## src/rtl/vga_sync_generator_pkg.sv

```systemverilog
// Shared definitions for the VGA path.
// - Default 640x480 @ 60 Hz timing constants (25 MHz pixel clock).
// - Colour codes shared with the colour stage.
// - Bundle type for the delayed sync signals and its inactive (reset) value.
package vga_sync_generator_pkg;

  // Horizontal timing, in pixel clocks.
  localparam int unsigned DefHVisible = 640;
  localparam int unsigned DefHFront   = 16;
  localparam int unsigned DefHSync    = 96;
  localparam int unsigned DefHBack    = 48;

  // Vertical timing, in lines.
  localparam int unsigned DefVVisible = 480;
  localparam int unsigned DefVFront   = 10;
  localparam int unsigned DefVSync    = 2;
  localparam int unsigned DefVBack    = 33;

  localparam int unsigned DefCoordBit = 10;

  // 3-bit RGB colour codes used by the colour stage.
  localparam logic [2:0] BLACK = 3'b000;
  localparam logic [2:0] GREEN = 3'b010;
  localparam logic [2:0] RED   = 3'b100;
  localparam logic [2:0] WHITE = 3'b111;

  // Signals that travel through the sync delay line together.
  typedef struct packed {
    logic hsync;
    logic vsync;
    logic blank_n;
  } sync_bits_t;

  // Syncs are active-low, so idle is high; blanking is active while blank_n is low.
  localparam sync_bits_t SyncIdle = '{hsync: 1'b1, vsync: 1'b1, blank_n: 1'b0};

  // Total period from the four timing segments.
  function automatic int unsigned timing_total(input int unsigned visible,
                                               input int unsigned front,
                                               input int unsigned sync,
                                               input int unsigned back);
    return visible + front + sync + back;
  endfunction

endpackage

```

## src/rtl/vga_sync_generator_if.sv

```systemverilog
// Output bundle of the VGA sync generator.
// master: driven by vga_sync_generator. slave: colour stage / address logic.
//   display_area  high while the current pixel is visible
//   x_pixel       column of the current pixel (0 outside the visible area)
//   y_pixel       line of the current pixel (0 outside the visible area)
//   hsync/vsync   active-low syncs, delayed to match the registered RGB
//   blank_n       display_area, delayed like the syncs
//   frame_start   one-clock pulse on the first visible pixel of a frame
//   line_end      one-clock pulse on the last visible pixel of a visible line
interface vga_sync_generator_if #(
  parameter int unsigned COORD_BIT = 10
) ();

  logic                 display_area;
  logic [COORD_BIT-1:0] x_pixel;
  logic [COORD_BIT-1:0] y_pixel;
  logic                 hsync;
  logic                 vsync;
  logic                 blank_n;
  logic                 frame_start;
  logic                 line_end;

  modport master (
    output display_area,
    output x_pixel,
    output y_pixel,
    output hsync,
    output vsync,
    output blank_n,
    output frame_start,
    output line_end
  );

  modport slave (
    input display_area,
    input x_pixel,
    input y_pixel,
    input hsync,
    input vsync,
    input blank_n,
    input frame_start,
    input line_end
  );

endinterface

```

## src/rtl/vga_sync_generator_sync_delay_line.sv

```systemverilog
// Depth-stage register chain with asynchronous active-low reset.
// Every stage resets to ResetVal so the output is inactive immediately on reset.
//   clk_i   clock
//   rst_ni  asynchronous active-low reset
//   d_i     input bundle
//   q_o     d_i delayed by Depth clocks (Depth >= 1)
module vga_sync_generator_sync_delay_line #(
  parameter int unsigned       Width    = 3,
  parameter int unsigned       Depth    = 1,
  parameter logic [Width-1:0]  ResetVal = '0
) (
  input  logic             clk_i,
  input  logic             rst_ni,
  input  logic [Width-1:0] d_i,
  output logic [Width-1:0] q_o
);

  logic [Width-1:0] stage_d [Depth];
  logic [Width-1:0] stage_q [Depth];

  always_comb begin
    stage_d[0] = d_i;
    for (int unsigned i = 1; i < Depth; i++) begin
      stage_d[i] = stage_q[i-1];
    end
  end

  always_ff @(posedge clk_i or negedge rst_ni) begin
    if (!rst_ni) begin
      for (int unsigned i = 0; i < Depth; i++) begin
        stage_q[i] <= ResetVal;
      end
    end else begin
      for (int unsigned i = 0; i < Depth; i++) begin
        stage_q[i] <= stage_d[i];
      end
    end
  end

  assign q_o = stage_q[Depth-1];

endmodule

```

## src/rtl/vga_sync_generator.sv

```systemverilog
// VGA timing source: horizontal/vertical counters, registered display qualifier,
// pixel coordinates and frame/line pulses, plus active-low syncs and blank_n
// delayed by SYNC_DELAY clocks to line up with the colour stage's registered RGB.
//   clock_25  pixel clock
//   reset     asynchronous active-low reset
//   vga       output bundle (master modport)
// SYNC_DELAY must be 0..3; COORD_BIT must be at least clog2(H_VISIBLE).
module vga_sync_generator
  import vga_sync_generator_pkg::*;
#(
  parameter int unsigned H_VISIBLE  = DefHVisible,
  parameter int unsigned H_FRONT    = DefHFront,
  parameter int unsigned H_SYNC     = DefHSync,
  parameter int unsigned H_BACK     = DefHBack,
  parameter int unsigned V_VISIBLE  = DefVVisible,
  parameter int unsigned V_FRONT    = DefVFront,
  parameter int unsigned V_SYNC     = DefVSync,
  parameter int unsigned V_BACK     = DefVBack,
  parameter int unsigned COORD_BIT  = DefCoordBit,
  parameter int unsigned SYNC_DELAY = 1
) (
  input  logic                 clock_25,
  input  logic                 reset,
  vga_sync_generator_if.master vga
);

  localparam int unsigned HTotal = timing_total(H_VISIBLE, H_FRONT, H_SYNC, H_BACK);
  localparam int unsigned VTotal = timing_total(V_VISIBLE, V_FRONT, V_SYNC, V_BACK);
  localparam int unsigned HW     = $clog2(HTotal);
  localparam int unsigned VW     = $clog2(VTotal);

  localparam int unsigned HSyncStart = H_VISIBLE + H_FRONT;
  localparam int unsigned HSyncEnd   = HSyncStart + H_SYNC;
  localparam int unsigned VSyncStart = V_VISIBLE + V_FRONT;
  localparam int unsigned VSyncEnd   = VSyncStart + V_SYNC;

  typedef logic [HW-1:0]        hcnt_t;
  typedef logic [VW-1:0]        vcnt_t;
  typedef logic [COORD_BIT-1:0] coord_t;

  localparam hcnt_t HLast = hcnt_t'(HTotal - 1);
  localparam vcnt_t VLast = vcnt_t'(VTotal - 1);
  localparam hcnt_t HOne  = hcnt_t'(1);
  localparam vcnt_t VOne  = vcnt_t'(1);

  hcnt_t  h_count_d, h_count_q;
  vcnt_t  v_count_d, v_count_q;

  logic   display_area_d, display_area_q;
  coord_t x_pixel_d, x_pixel_q;
  coord_t y_pixel_d, y_pixel_q;
  logic   frame_start_d, frame_start_q;
  logic   line_end_d, line_end_q;
  logic   hsync_d, hsync_q;
  logic   vsync_d, vsync_q;

  logic       vis;
  logic       h_wrap;
  sync_bits_t sync_s1;
  sync_bits_t sync_dly;

  // Counters and raw decode.
  always_comb begin
    h_wrap    = (h_count_q == HLast);
    h_count_d = h_wrap ? '0 : h_count_q + HOne;
    v_count_d = v_count_q;
    if (h_wrap) begin
      v_count_d = (v_count_q == VLast) ? '0 : v_count_q + VOne;
    end

    vis = (32'(h_count_q) < H_VISIBLE) && (32'(v_count_q) < V_VISIBLE);

    // Stage 1 next-state; comparisons done at 32 bits so a sync end equal to the
    // total period never overflows the counter width.
    display_area_d = vis;
    x_pixel_d      = vis ? coord_t'(h_count_q) : '0;
    y_pixel_d      = vis ? coord_t'(v_count_q) : '0;
    frame_start_d  = (h_count_q == '0) && (v_count_q == '0);
    line_end_d     = vis && (32'(h_count_q) == H_VISIBLE - 1);
    hsync_d        = !((32'(h_count_q) >= HSyncStart) && (32'(h_count_q) < HSyncEnd));
    vsync_d        = !((32'(v_count_q) >= VSyncStart) && (32'(v_count_q) < VSyncEnd));
  end

  always_ff @(posedge clock_25 or negedge reset) begin
    if (!reset) begin
      h_count_q      <= '0;
      v_count_q      <= '0;
      display_area_q <= 1'b0;
      x_pixel_q      <= '0;
      y_pixel_q      <= '0;
      frame_start_q  <= 1'b0;
      line_end_q     <= 1'b0;
      hsync_q        <= 1'b1;
      vsync_q        <= 1'b1;
    end else begin
      h_count_q      <= h_count_d;
      v_count_q      <= v_count_d;
      display_area_q <= display_area_d;
      x_pixel_q      <= x_pixel_d;
      y_pixel_q      <= y_pixel_d;
      frame_start_q  <= frame_start_d;
      line_end_q     <= line_end_d;
      hsync_q        <= hsync_d;
      vsync_q        <= vsync_d;
    end
  end

  // blank_n at stage 1 is simply the registered display_area.
  always_comb begin
    sync_s1         = SyncIdle;
    sync_s1.hsync   = hsync_q;
    sync_s1.vsync   = vsync_q;
    sync_s1.blank_n = display_area_q;
  end

  if (SYNC_DELAY == 0) begin : g_no_delay
    assign sync_dly = sync_s1;
  end else begin : g_delay
    vga_sync_generator_sync_delay_line #(
      .Width    ($bits(sync_bits_t)),
      .Depth    (SYNC_DELAY),
      .ResetVal (SyncIdle)
    ) u_sync_delay_line (
      .clk_i  (clock_25),
      .rst_ni (reset),
      .d_i    (sync_s1),
      .q_o    (sync_dly)
    );
  end

  assign vga.display_area = display_area_q;
  assign vga.x_pixel      = x_pixel_q;
  assign vga.y_pixel      = y_pixel_q;
  assign vga.frame_start  = frame_start_q;
  assign vga.line_end     = line_end_q;
  assign vga.hsync        = sync_dly.hsync;
  assign vga.vsync        = sync_dly.vsync;
  assign vga.blank_n      = sync_dly.blank_n;

endmodule

```

## src/flat_wrapper.sv

```systemverilog
// flat-port wrapper written by rule: the top's interface ports become plain ports
module vga_sync_generator_flat import vga_sync_generator_pkg::*;
#(
  parameter int unsigned H_VISIBLE  = DefHVisible,
  parameter int unsigned H_FRONT    = DefHFront,
  parameter int unsigned H_SYNC     = DefHSync,
  parameter int unsigned H_BACK     = DefHBack,
  parameter int unsigned V_VISIBLE  = DefVVisible,
  parameter int unsigned V_FRONT    = DefVFront,
  parameter int unsigned V_SYNC     = DefVSync,
  parameter int unsigned V_BACK     = DefVBack,
  parameter int unsigned COORD_BIT  = DefCoordBit,
  parameter int unsigned SYNC_DELAY = 1
)
  (clock_25, reset, vga_display_area, vga_x_pixel, vga_y_pixel, vga_hsync, vga_vsync, vga_blank_n, vga_frame_start, vga_line_end);
  vga_sync_generator_if #(.COORD_BIT(COORD_BIT)) vga_i ();
  input  logic clock_25;
  input  logic reset;
  output wire logic [$bits(vga_i.display_area)-1:0] vga_display_area;
  output wire logic [$bits(vga_i.x_pixel)-1:0] vga_x_pixel;
  output wire logic [$bits(vga_i.y_pixel)-1:0] vga_y_pixel;
  output wire logic [$bits(vga_i.hsync)-1:0] vga_hsync;
  output wire logic [$bits(vga_i.vsync)-1:0] vga_vsync;
  output wire logic [$bits(vga_i.blank_n)-1:0] vga_blank_n;
  output wire logic [$bits(vga_i.frame_start)-1:0] vga_frame_start;
  output wire logic [$bits(vga_i.line_end)-1:0] vga_line_end;
  assign vga_display_area = vga_i.display_area;
  assign vga_x_pixel = vga_i.x_pixel;
  assign vga_y_pixel = vga_i.y_pixel;
  assign vga_hsync = vga_i.hsync;
  assign vga_vsync = vga_i.vsync;
  assign vga_blank_n = vga_i.blank_n;
  assign vga_frame_start = vga_i.frame_start;
  assign vga_line_end = vga_i.line_end;
  vga_sync_generator #(.H_VISIBLE(H_VISIBLE), .H_FRONT(H_FRONT), .H_SYNC(H_SYNC), .H_BACK(H_BACK), .V_VISIBLE(V_VISIBLE), .V_FRONT(V_FRONT), .V_SYNC(V_SYNC), .V_BACK(V_BACK), .COORD_BIT(COORD_BIT), .SYNC_DELAY(SYNC_DELAY)) u_core (.clock_25(clock_25), .reset(reset), .vga(vga_i));
endmodule
```

## config.mk

```make
export PLATFORM = asap7
export DESIGN_NAME = vga_sync_generator_flat
export DESIGN_NICKNAME = d
export VERILOG_FILES = /design/src/rtl/vga_sync_generator_pkg.sv /design/src/rtl/vga_sync_generator_if.sv /design/src/rtl/vga_sync_generator_sync_delay_line.sv /design/src/rtl/vga_sync_generator.sv /design/src/flat_wrapper.sv
export SDC_FILE = /design/constraint.sdc
export NUM_CORES = 1
export LEC_CHECK = 0
export BUFFER_PORTS_ARGS = -buffer_cell BUFx2_ASAP7_75t_R
export CORE_UTILIZATION = 45
export CORNER = TC
export CTS_CLUSTER_DIAMETER = 20
export DETAILED_ROUTE_END_ITERATION = 16
export PLACE_DENSITY = 0.68
export REMOVE_ABC_BUFFERS = 1
export SETUP_SLACK_MARGIN = 40.0
export SYNTH_ARGS = -nofsm -noshare
export SYNTH_HDL_FRONTEND = slang
export SYNTH_SLANG_ARGS = --single-unit
```

## constraint.sdc

```tcl
# times in ps, capacitances in fF
create_clock -name clock_25 -period 285 [get_ports clock_25]
set_clock_uncertainty 5 [all_clocks]
set_input_delay 28.5 -clock clock_25 [delete_from_list [all_inputs] [get_ports clock_25]]
set_output_delay 28.5 -clock clock_25 [all_outputs]
set_load 5 [all_outputs]
```

==> key figures, run 1 <==
Status
  – Status: complete, no violations

Yosys
  – Yosys cell types: 27
  – Post-synth top area cell: DFFASRHQNx1
  – Synth top area cells: DFFASRHQNx1, NOR2x1, INVx1
  – Top_reg_cell synth: DFFASRHQNx1
  – Synthesized cell area: about 30 sq um
  – Post-synth top cells: DFFASRHQNx1, INVx1, NOR2x1
  – Asr flop ratio synth: 100%
  – Yosys warns: 1
  – FF+latch count, synth: 47
  – Register area share after synthesis: roughly three fifths
  – Syn Area/Cell: approximately 0.16 sq um
  – Post-Synthesis Cells: roughly 190
  – Count leader, synth: DFFASRHQNx1
  – Synth top area share: 58.8%

Place
  – Placed cell count: 328
  – Buffers on Ports: 26
  – Routability Congestion: between 0.5 and 0.6
  – Detail Placement HPWL: 332 um

Pwr
  – Net Sw Power: 68.4 uW
  – Max VDD drop: about 2.1 mV
  – Sequential Power Share: between 50% and 60%
  – Post-route total power: 226 uW
  – Leak Pwr: between 30 and 40 nW
  – Comb pwr share: 4.6%
  – Switching share of total power: a little under a third
  – Clock power share: 43.0%
  – Pwr/cell area: 5810 mW/mm^2
  – Internal: 158 uW

Setup path
  – Kind of critical path: flip-flop to flip-flop
  – Critical Path Start Type: flip-flop
  – Worst path slowest cell: DFFASRHQNx1
  – Buf/Inv on CP: 0
  – Cells along the critical path: OR5x1, OR4x2, OR4x1, XOR2x2
  – Crit Path Max Fanout: 7
  – CP delay by family, top: simple AND/OR/NAND/NOR gates
  – CP max stage delay: ~68 ps
  – WP data required: 320 ps
  – Critical Path AT: 317 ps
  – Endpoint class of the critical path: flip-flop

Timing
  – Worst Tran Pin Value: around 100 ps
  – Fin crit period: about 280 ps
  – Peak Freq: around 3500 MHz
  – Slew HR: 68.4%
  – Slew Viols, Final: 0
  – Final Setup Violations: 0
  – Crit share post-route: 99.1%
  – Unrepaired setup endpoints after global routing: true
  – Final Hold Fails: 0

Floorplanning
  – Die width: 10.2 um
  – # IOs: 28
  – Height of the die: 10.2 um
  – Core Footprint: 66.0 sq um
  – Die area: 104 sq um
  – Starting Density: 45.9%
  – Row cnt: 30

Clock network
  – Level count of the clock H-tree: 2
  – CTS Sinks: 47
  – CTS tree: built
  – Bufs on Longest Clock Path: 2
  – Cts bufs inserted: 5
  – Clock-pin slew on the worst setup and hold paths: between 40 and 50 ps
  – Worst-Skew Late Latency: 55 ps
  – Root Buffer: BUFx2

Flow run
  – Max Cap Viol: 0

Detailed routing
  – Routed WL: 458 um
  – Post-route ant nets: 0
  – M4 WL post-DR: 36 um
  – Vias: between 1500 and 2000
  – TritonRoute pass-1 iters: 2
  – DRC: 0
  – Via density: 5.48
  – Iteration-0 DRC Markers: 24
  – Wire length on M2: 164 um
  – DR WL/cell: 1.30 um
  – DR WL M3: 234 um

Final layout
  – Reg area: between 15 and 20 sq um
  – Post-Layout Cell Count: between 300 and 400
  – Nets: slightly below 300
  – Fill cells: 352
  – Share of layout cells above drive strength 1: 32.2%
  – Area occupied by multi-input gates: between 9 and 10 sq um
  – Synthesis-to-finish area growth: 28.4%
  – # diodes: 0

Global routing
  – Number of global-route vias before repair: 1741
  – Total GRT Usage: 5.72%
  – Global-route wire length before repair: between 700 and 800 um
  – Largest net degree at the start of global routing: 24
  – GRT overflow: 0

Min path
  – Type of the most critical hold path: primary input to async pin
-- state kept, by name (all words and copies together), names as in the netlist --
register	flops
u_core.h_count_q	10
u_core.v_count_q	10
u_core.vga.x_pixel	10
u_core.vga.y_pixel	9
u_core.g_delay.u_sync_delay_line.q_o	3
u_core.hsync_q	1
u_core.vga.display_area	1
u_core.vga.frame_start	1
u_core.vga.line_end	1
u_core.vsync_q	1
-- power by group through the flow --
stage	Sequential, mW	Combinational [mW]	Clock, mW
after global routing	0.118	0.0114	0.105
final	0.118	0.0104	0.0971
after detailed placement	0.123	0.00925	0
after floorplan	0.123	0.00469	0
after global placement	0.123	0.00917	0
after CTS	0.118	0.0103	0.0999
-- final cells by class --
| cell class | instances | area share (%) |
|---|---|---|
| clock buffer | 7 | 1.65 |
| clock inverter | 1 | 0.225 |
| inverter | 36 | 4.05 |
| timing repair buffer | 61 | 13.3 |
| tie | 48 | 5.40 |
| multi-input combinational | 92 | 25.1 |
| sequential | 47 | 45.8 |
| tap | 60 | 4.50 |
-- metrics by stage --
stage	hold slack, ps	TNS, ps	util [%]	setup slack, ps	cell area, sq um
CTS	8.05	0	57.5	3.81	38.0
global route	8.33	0	58.9	0.847	38.9
finish	9.62	0	58.9	2.50	38.9
global placement	41.7	0	55.5	10.6	36.7
detailed placement	41.9	0	55.5	8.13	36.7
floorplan	-3.17	-208	-	-45.0	31.2
-- placed cells by master, fill, tap and decap left out, types with 2 or more instances in the layout --
master / instances
OR5x1: 3
INVx1: 36
XOR2x2: 8
NOR2x1: 22
AO21x1: 3
AND2x2: 4
OR4x2: 3
AND5x1: 5
TIEHIx1: 47
OA21x2: 2
BUFx2: 36
OR4x1: 4
BUFx3: 26
BUFx6f: 5
AND3x1: 4
DFFASRHQNx1: 47
NAND2x1: 4
OAI21x1: 6
NAND3x1: 3
OR3x1: 9
OR2x2: 6
-- per-layer routing --
layer | global-route usage, % | vias up | share of wire (%)
M2 | 12.1 | 1085 | 36
M5 | 2.46 | 0 | 5.0
M6 | 0 | 0 | 0
M4 | 1.68 | 21 | 7.9
M7 | 0 | - | 0
M3 | 11.8 | 82 | 51
M1 | - | 742 | -
-- worst reg2reg max path: stages (launching register included) --
cell and delay (ps):
DFFASRHQNx1 68, OR5x1 60, OR4x2 57, OR4x1 44
XOR2x2 34
-- cells by family (layout without fill, tap and decap cells) --
| kind of cell | Yosys count | after routing | share of synthesized area [%] |
|---|---|---|---|
| AO/OA/AOI/OAI | 13 | 13 | 4.67 |
| flip-flops | 47 | 47 | 58.8 |
| XOR/XNOR | 10 | 10 | 5.34 |
| AND/OR/NAND/NOR | 69 | 69 | 22.1 |
| other | 2 | 48 | 0.289 |
| buffers and inverters | 50 | 105 | 8.80 |
-- worst paths after layout --
kind | slack [ps] | from | cells past startpoint | end
min in group clock_25 | 39 | u_core.vsync_q$_DFF_PN1_ | 1 | u_core.g_delay.u_sync_delay_line.q_o[1]$_DFF_PN1_
max in group asynchronous | 183 | reset | 5 | u_core.vga.x_pixel[9]$_DFF_PN0_
hold / removal | 10 | reset | 4 | u_core.g_delay.u_sync_delay_line.q_o[2]$_DFF_PN1_
hold reg to reg | 39 | u_core.vsync_q$_DFF_PN1_ | 1 | u_core.g_delay.u_sync_delay_line.q_o[1]$_DFF_PN1_
setup / recovery | 2 | u_core.h_count_q[0]$_DFF_PN0_ | 4 | u_core.v_count_q[7]$_DFFE_PN0P_
setup reg to reg | 2 | u_core.h_count_q[0]$_DFF_PN0_ | 4 | u_core.v_count_q[7]$_DFFE_PN0P_
-- repair_timing --
item / 4_1_cts / 5_1_grt
setup buffers: 3 / 9
pin swaps: 6 / 5
resized for setup: 1 / 1
endpoints found under the setup margin: 27 / 25
endpoints found under the hold margin: 25 / 0
hold buffers: 4 / 0
Note: power is estimated with default switching activity, not from simulation.
==> inputs of run 2 (changes only) <==
--- a/config.mk
+++ b/config.mk
@@ -10,7 +10,7 @@
 export CORNER = TC
 export CTS_CLUSTER_DIAMETER = 20
 export DETAILED_ROUTE_END_ITERATION = 16
-export PLACE_DENSITY = 0.68
+export PLACE_DENSITY = 0.66
 export REMOVE_ABC_BUFFERS = 1
 export SETUP_SLACK_MARGIN = 40.0
 export SYNTH_ARGS = -nofsm -noshare
==> constraint.sdc (replaced) <==
# times in ps, capacitances in fF
create_clock -name clock_25 -period 280 [get_ports clock_25]
set_clock_uncertainty 5 [all_clocks]
set_input_delay 28 -clock clock_25 [delete_from_list [all_inputs] [get_ports clock_25]]
set_output_delay 28 -clock clock_25 [all_outputs]
set_load 5 [all_outputs]
==> run 2 against run 1 <==
  * Critical endpoint is now u_core.v_count_q[2]$_DFFE_PN0P_
  * Critical path depth grew 1
  * Combinational power about the same
  * Die area stayed put
  * Global-route usage up 0.19 points
  * Maximum frequency increased by 2.3%
  * Sequential cell count unchanged
  * Clock-buffer cell count unchanged
  * Largest cell class unchanged
  * First-iteration DRC count increased to 2.8 times the previous value
==> key figures, run 2 (synthesis results as in run 1) <==
Status
  – Status: complete, no violations (unchanged)

Timing
  – Fin crit period: 276 ps (was 283 ps)
  – Setup ws final: 3.93 ps (was 2.50 ps)
  – Slew Viols, Final: 0 (unchanged)
  – Peak Freq: 3620 MHz (was 3540 MHz)
  – Final Setup Violations: 0 (unchanged)
  – Crit share post-route: 98.6% (was 99.1%)
  – Unrepaired setup endpoints after global routing: true (unchanged)
  – Hold_ws: 14.1 ps (was 9.62 ps)
  – Slew HR: 57.4% (was 68.4%)
  – Final Hold Fails: 0 (unchanged)
  – Fin Setup TNS: 0 ps (unchanged)
  – Worst Tran Pin Value: 136 ps (was 101 ps)

Pwr
  – Leak Pwr: 32.8 nW (was 32.0 nW)
  – Max VDD drop: 2.56 mV (was 2.10 mV)
  – Pwr/cell area: 5930 mW/mm^2 (was 5810 mW/mm^2)

Min path
  – Type of the most critical hold path: primary input to async pin (unchanged)

Final layout
  – Finished Cell Area: 39.3 sq um (was 38.9 sq um)
  – Layout Utilization: 59.5% (was 58.9%)
  – Nets: 293 (unchanged)
  – Synthesis-to-finish area growth: 29.7% (was 28.4%)
  – # diodes: 0 (unchanged)
  – Commonest cells after routing, fill and taps aside: DFFASRHQNx1, TIEHIx1, INVx1, BUFx2, BUFx3 (unchanged)
  – Share of layout cells above drive strength 1: 32.6% (was 32.2%)

Setup path
  – Endpoint class of the critical path: flip-flop (unchanged)
  – Critical Path AT: 310 ps (was 317 ps)
  – Worst path slowest cell: DFFASRHQNx1 (unchanged)
  – WP data required: 314 ps (was 320 ps)
  – Critical Path Start Type: flip-flop (unchanged)
  – Worst path depth: 5 (was 4)
  – Crit Path Max Fanout: 5 (was 7)
  – Buf/Inv on CP: 1 (was 0)
  – CP delay by family, top: simple AND/OR/NAND/NOR gates (unchanged)
  – Kind of critical path: flip-flop to flip-flop (unchanged)
  – Cells along the critical path: OR5x1, OR4x1, BUFx3, XOR2x2, AND2x2 (was OR5x1, OR4x2, OR4x1, XOR2x2)
  – CP max stage delay: 66 ps (was 68 ps)
  – Reg2reg path depth: 5 (was 4)

Detailed routing
  – Via density: 5.38 (was 5.48)
  – Routed WL: 459 um (was 458 um)
  – Vias: 1890 (was 1930)
  – Post-route ant nets: 0 (unchanged)
  – DRC: 0 (unchanged)
  – Iteration-0 DRC Markers: 67 (was 24)
  – DR WL/cell: 1.31 um (was 1.30 um)
  – M4 WL post-DR: 44 um (was 36 um)
  – DR WL M3: 240 um (was 234 um)
  – Wire length on M2: 153 um (was 164 um)
  – TritonRoute pass-1 iters: 2 (unchanged)

Clock network
  – Root Buffer: BUFx2 (unchanged)
  – Worst-Skew Late Latency: 55 ps (about the same)
  – Bufs on Longest Clock Path: 2 (unchanged)
  – Level count of the clock H-tree: 2 (unchanged)
  – CTS tree: built (unchanged)
  – Clock-pin slew on the worst setup and hold paths: 39 ps (was 40 ps)
  – CTS Sinks: 47 (unchanged)
  – Cts bufs inserted: 5 (unchanged)

Floorplanning
  – Row cnt: 30 (unchanged)
  – Starting Density: 45.9% (unchanged)
  – Core Footprint: 66.0 sq um (unchanged)
  – Height of the die: 10.2 um (unchanged)
  – # IOs: 28 (unchanged)
  – Die area: 104 sq um (unchanged)
  – Die width: 10.2 um (unchanged)

Flow run
  – Max Cap Viol: 0 (unchanged)

Place
  – Placement Cell Area: 37.2 sq um (was 36.7 sq um)
  – Routability Congestion: 0.510 (was 0.502)
  – Detail Placement HPWL: 355 um (was 332 um)
  – Pre-CTS setup slack: 7.37 ps (was 8.13 ps)
  – Buffers on Ports: 26 (unchanged)

Global routing
  – Number of global-route vias before repair: 1736 (was 1741)
  – Largest net degree at the start of global routing: 31 (was 24)
  – GRT overflow: 0 (unchanged)
  – Global-route wire length before repair: 764 um (was 757 um)
  – Total GRT Usage: 5.91% (was 5.72%)
==> run 2: worst min-delay path: stages <==
cell and delay, ps:
BUFx2 13, BUFx2 15, BUFx2 61
==> run 2: final timing paths <==
path	end	from	slack (ps)
setup / recovery	u_core.v_count_q[2]$_DFFE_PN0P_	u_core.h_count_q[0]$_DFF_PN0_	4
hold / removal	u_core.vga.x_pixel[5]$_DFF_PN0_	reset	14
setup reg to reg	u_core.v_count_q[2]$_DFFE_PN0P_	u_core.h_count_q[0]$_DFF_PN0_	4
hold reg to reg	u_core.g_delay.u_sync_delay_line.q_o[2]$_DFF_PN1_	u_core.hsync_q$_DFF_PN1_	36
max in group asynchronous	u_core.vga.y_pixel[2]$_DFF_PN0_	reset	171
min in group clock_25	u_core.g_delay.u_sync_delay_line.q_o[2]$_DFF_PN1_	u_core.hsync_q$_DFF_PN1_	36
==> run 2: per-layer routing <==
layer	global-route usage, %	share of wire, %
M4	2.12	9.6
M2	12.3	33
M3	12.1	52
M7	0	0
M5	2.42	4.4
M6	0	0
==> run 2: repair_timing <==
action,in CTS,in global routing
setup buffers,1,7
setup endpoints to repair,12,20
endpoints found under the hold margin,25,1
hold buffers,1,1
pin swaps,2,8
resized for setup,1,9
==> run 2: cell type report <==
cell class                      count  area, sq um
Clock buffer                        7        0.744
Fill cell                         366         26.7
Inverter                           36         1.57
Multi-Input combinational cell     92         10.1
Sequential cell                    47         17.8
Tap cell                           60         1.75
Tie cell                           48         2.10
Timing Repair Buffer               61         5.28
==> run 2: stage by stage <==
stage / total power, mW / instances
after CTS: 0.235 / 343
after floorplan: 0.130 / 223
after global routing: 0.242 / 351
after detailed placement: 0.135 / 334
after global placement: 0.135 / 334
final: 0.233 / 351
==> run 2: where the power goes <==
part	switching, mW	leakage, nW	internal, mW
Clock	0.0574	0.887	0.0452
Combinational	0.00898	24.6	0.00106
Sequential	0	7.36	0.121
==> inputs of run 3 (changes only) <==
--- a/config.mk
+++ b/config.mk
@@ -15,4 +15,6 @@
 export SETUP_SLACK_MARGIN = 40.0
 export SYNTH_ARGS = -nofsm -noshare
 export SYNTH_HDL_FRONTEND = slang
+export SYNTH_HIERARCHICAL = 1
+export SYNTH_MINIMUM_KEEP_SIZE = 0
 export SYNTH_SLANG_ARGS = --single-unit
==> run 3 against run 2 <==
  * The flow now finishes with violations (setup timing)
  * Utilization increased by 0.11 points
  * Combinational power about the same
  * Hold slack got worse by 13 ps
  * Largest power group unchanged
  * Critical path depth did not move
  * Die area is 0.20% lower
  * Sequential share of layout area down 0.084 points
  * Critical endpoint is now u_core/v_count_q[7]$_DFFE_PN0P_
  * Synthesized cell count increased by 1.0%
  * Sequential cell count did not move
==> key figures, run 3 <==
Global routing
  – Global-route wire length before repair: 748 um (was 764 um)
  – Largest net degree at the start of global routing: 33 (was 31)
  – Number of global-route vias before repair: 1727 (was 1736)
  – GRT overflow: 0 (unchanged)
  – Total GRT Usage: 5.74% (was 5.91%)

Floorplanning
  – Die area: 104 sq um (about the same)
  – Row cnt: 30 (unchanged)
  – # IOs: 28 (unchanged)
  – Starting Density: 45.8% (was 45.9%)
  – Die width: 10.2 um (about the same)
  – Height of the die: 10.2 um (about the same)
  – Core Footprint: 66.0 sq um (unchanged)

Detailed routing
  – DR WL M3: 234 um (was 240 um)
  – Wire length on M2: 164 um (was 153 um)
  – DRC: 0 (unchanged)
  – TritonRoute pass-1 iters: 3 (was 2)
  – Iteration-0 DRC Markers: 52 (was 67)
  – M4 WL post-DR: 41 um (was 44 um)
  – Post-route ant nets: 0 (unchanged)
  – DR WL/cell: 1.28 um (was 1.31 um)
  – Vias: 1885 (was 1890)
  – Via density: 5.27 (was 5.38)
  – Routed WL: 458 um (was 459 um)

Place
  – Buffers on Ports: 26 (unchanged)
  – Detail Placement HPWL: 336 um (was 355 um)
  – Pre-CTS setup slack: -23.5 ps (was 7.37 ps)
  – Placed cell count: 331 (was 334)
  – Placement Cell Area: 36.7 sq um (was 37.2 sq um)
  – Routability Congestion: 0.522 (was 0.510)

Final layout
  – Area occupied by multi-input gates: 9.42 sq um (was 10.1 sq um)
  – Synthesis-to-finish area growth: 30.3% (was 29.7%)
  – # diodes: 0 (unchanged)
  – Share of layout cells above drive strength 1: 33.9% (was 32.6%)
  – Post-Layout Cell Count: 358 (was 351)
  – Reg area: 17.8 sq um (unchanged)
  – Nets: 299 (was 293)
  – Commonest cells after routing, fill and taps aside: DFFASRHQNx1, TIEHIx1, INVx1, BUFx3, BUFx2 (was DFFASRHQNx1, TIEHIx1, INVx1, BUFx2, BUFx3)
  – Finished Cell Area: 39.4 sq um (was 39.3 sq um)
  – Fill cells: 371 (was 366)

Clock network
  – Worst-Skew Late Latency: 56 ps (was 55 ps)
  – Cts bufs inserted: 5 (unchanged)
  – Bufs on Longest Clock Path: 2 (unchanged)
  – Clock-pin slew on the worst setup and hold paths: 43 ps (was 39 ps)
  – CTS tree: built (unchanged)
  – Root Buffer: BUFx2 (unchanged)
  – CTS Sinks: 47 (unchanged)
  – Level count of the clock H-tree: 2 (unchanged)

Timing
  – Final Setup Violations: 3 (was 0)
  – Final Hold Fails: 0 (unchanged)
  – Worst Tran Pin Value: 147 ps (was 136 ps)
  – Unrepaired setup endpoints after global routing: true (unchanged)
  – Hold_ws: 0.681 ps (was 14.1 ps)
  – Peak Freq: 3450 MHz (was 3620 MHz)
  – Slew HR: 54.1% (was 57.4%)
  – Fin Setup TNS: -21.2 ps (was 0 ps)
  – Slew Viols, Final: 0 (unchanged)
  – Crit share post-route: 103% (was 98.6%)
  – Setup ws final: -9.66 ps (was 3.93 ps)
  – Fin crit period: 290 ps (was 276 ps)

Setup path
  – Kind of critical path: flip-flop to flip-flop (unchanged)
  – WP data required: 316 ps (was 314 ps)
  – Crit Reg-Reg Endpoint: u_core/v_count_q[7]$_DFFE_PN0P_ (was u_core.v_count_q[2]$_DFFE_PN0P_)
  – Cells along the critical path: OR5x1, OR5x1, BUFx3, OR4x1, XOR2x2 (was OR5x1, OR4x1, BUFx3, XOR2x2, AND2x2)
  – Critical Path AT: 325 ps (was 310 ps)
  – Crit Path Max Fanout: 4 (was 5)
  – Critical Path Start Type: flip-flop (unchanged)
  – CP max stage delay: 67 ps (was 66 ps)
  – Worst setup path startpoint: u_core/h_count_q[0]$_DFF_PN0_ (was u_core.h_count_q[0]$_DFF_PN0_)
  – CP most frequent cell: OR5x1
  – R2R Setup Slk: -10 ps (was 4 ps)
  – Endpoint class of the critical path: flip-flop (unchanged)
  – Worst r2r src: u_core/h_count_q[0]$_DFF_PN0_ (was u_core.h_count_q[0]$_DFF_PN0_)
  – Reg2reg path depth: 5 (unchanged)
  – Worst path slowest cell: DFFASRHQNx1 (unchanged)

Yosys
  – Synth top area cells: DFFASRHQNx1, NOR2x1, INVx1 (unchanged)
  – Top_reg_cell synth: DFFASRHQNx1 (unchanged)
  – Synthesized cell area: 30.2 sq um (was 30.3 sq um)
  – Asr flop ratio synth: 100% (unchanged)
  – Post-synth top area cell: DFFASRHQNx1 (unchanged)
  – Synth top area share: 58.9% (was 58.8%)
  – Register area share after synthesis: 58.9% (was 58.8%)
  – Yosys cell types: 26 (was 27)
  – Yosys warns: 34 (was 1)
  – Post-synth top cells: DFFASRHQNx1, INVx1, NOR2x1 (unchanged)
  – FF+latch count, synth: 47 (unchanged)
  – Post-Synthesis Cells: 193 (was 191)
  – Count leader, synth: DFFASRHQNx1 (unchanged)
  – Syn Area/Cell: 0.157 sq um (was 0.159 sq um)

Min path
  – Type of the most critical hold path: primary input to async pin (unchanged)

Status
  – Failing checks: setup timing
  – Status: complete, but fails checks (was complete, no violations)

Pwr
  – Leak Pwr: 34.1 nW (was 32.8 nW)
  – Pwr/cell area: 5510 mW/mm^2 (was 5930 mW/mm^2)
  – Max VDD drop: 1.86 mV (was 2.56 mV)

Flow run
  – Max Cap Viol: 0 (unchanged)
[run 3: how the worst max path moves through the flow]
| stage | end | slack [ps] |
|---|---|---|
| after floorplan | u_core/v_count_q[8]$_DFFE_PN0P_ | -78 |
| after global placement | u_core/v_count_q[4]$_DFFE_PN0P_ | -21 |
| after detailed placement | u_core/v_count_q[4]$_DFFE_PN0P_ | -23 |
| after CTS | u_core/v_count_q[7]$_DFFE_PN0P_ | -17 |
| after global routing | u_core/v_count_q[7]$_DFFE_PN0P_ | -17 |
| final | u_core/v_count_q[7]$_DFFE_PN0P_ | -10 |
[run 3: area by class of cell]
class                   instances  area share (%)
repair buffers                 68            15.1
inverters                      39            4.55
clock buffers                   6            1.11
well taps                      60            4.44
multi-input cells              88            23.9
flip-flops and latches         47            45.2
tie cells                      48            5.33
clock inverters                 2           0.370
[run 3: per-stage QoR]
step	util (%)	power (mW)
after floorplan	-	0.130
after global placement	55.6	0.135
after detailed placement	55.6	0.135
after CTS	58.1	0.219
after global routing	59.6	0.224
final	59.6	0.217
[run 3: logic make-up after synthesis]
kind of cell / after synthesis / share of synthesized area (%)
other: 3 / 0.434
AND/OR/NAND/NOR: 63 / 20.2
AO/OA/AOI/OAI: 15 / 5.30
buffers and inverters: 55 / 9.88
XOR/XNOR: 10 / 5.30
flip-flops: 47 / 58.9
[run 3: report_power, final]
part,internal (mW),total (mW),switching (mW)
combinational,0.000886,0.00979,0.00888
sequential,0.121,0.121,0
clock,0.0248,0.0867,0.0620
total,0.146,0.217,0.0708
[run 3: critical path: cells and delay by family, from the launching register on]
| kind | cells | cell delay [ps] |
|---|---|---|
| xor+xnor | 1 | 34 |
| buf+inv | 1 | 28 |
| flops | 1 | 67 |
| simple gates | 3 | 142 |
[run 3: what timing repair did]
action,in CTS,in global routing
setup endpoints to repair,29,29
resized for setup,3,8
setup buffers,9,9
endpoints found under the hold margin,27,0
pin swaps,14,7
hold buffers,1,0
[run 3: metal layers]
metal / track usage [%] / vias to the layer above / part of all wire, %
M2: 12.3 / 1044 / 36
M6: 0 / 0 / 0
M1: - / 751 / -
M3: 11.9 / 76 / 51
M4: 2.02 / 14 / 9.0
M5: 1.93 / 0 / 3.9
M7: 0 / - / 0
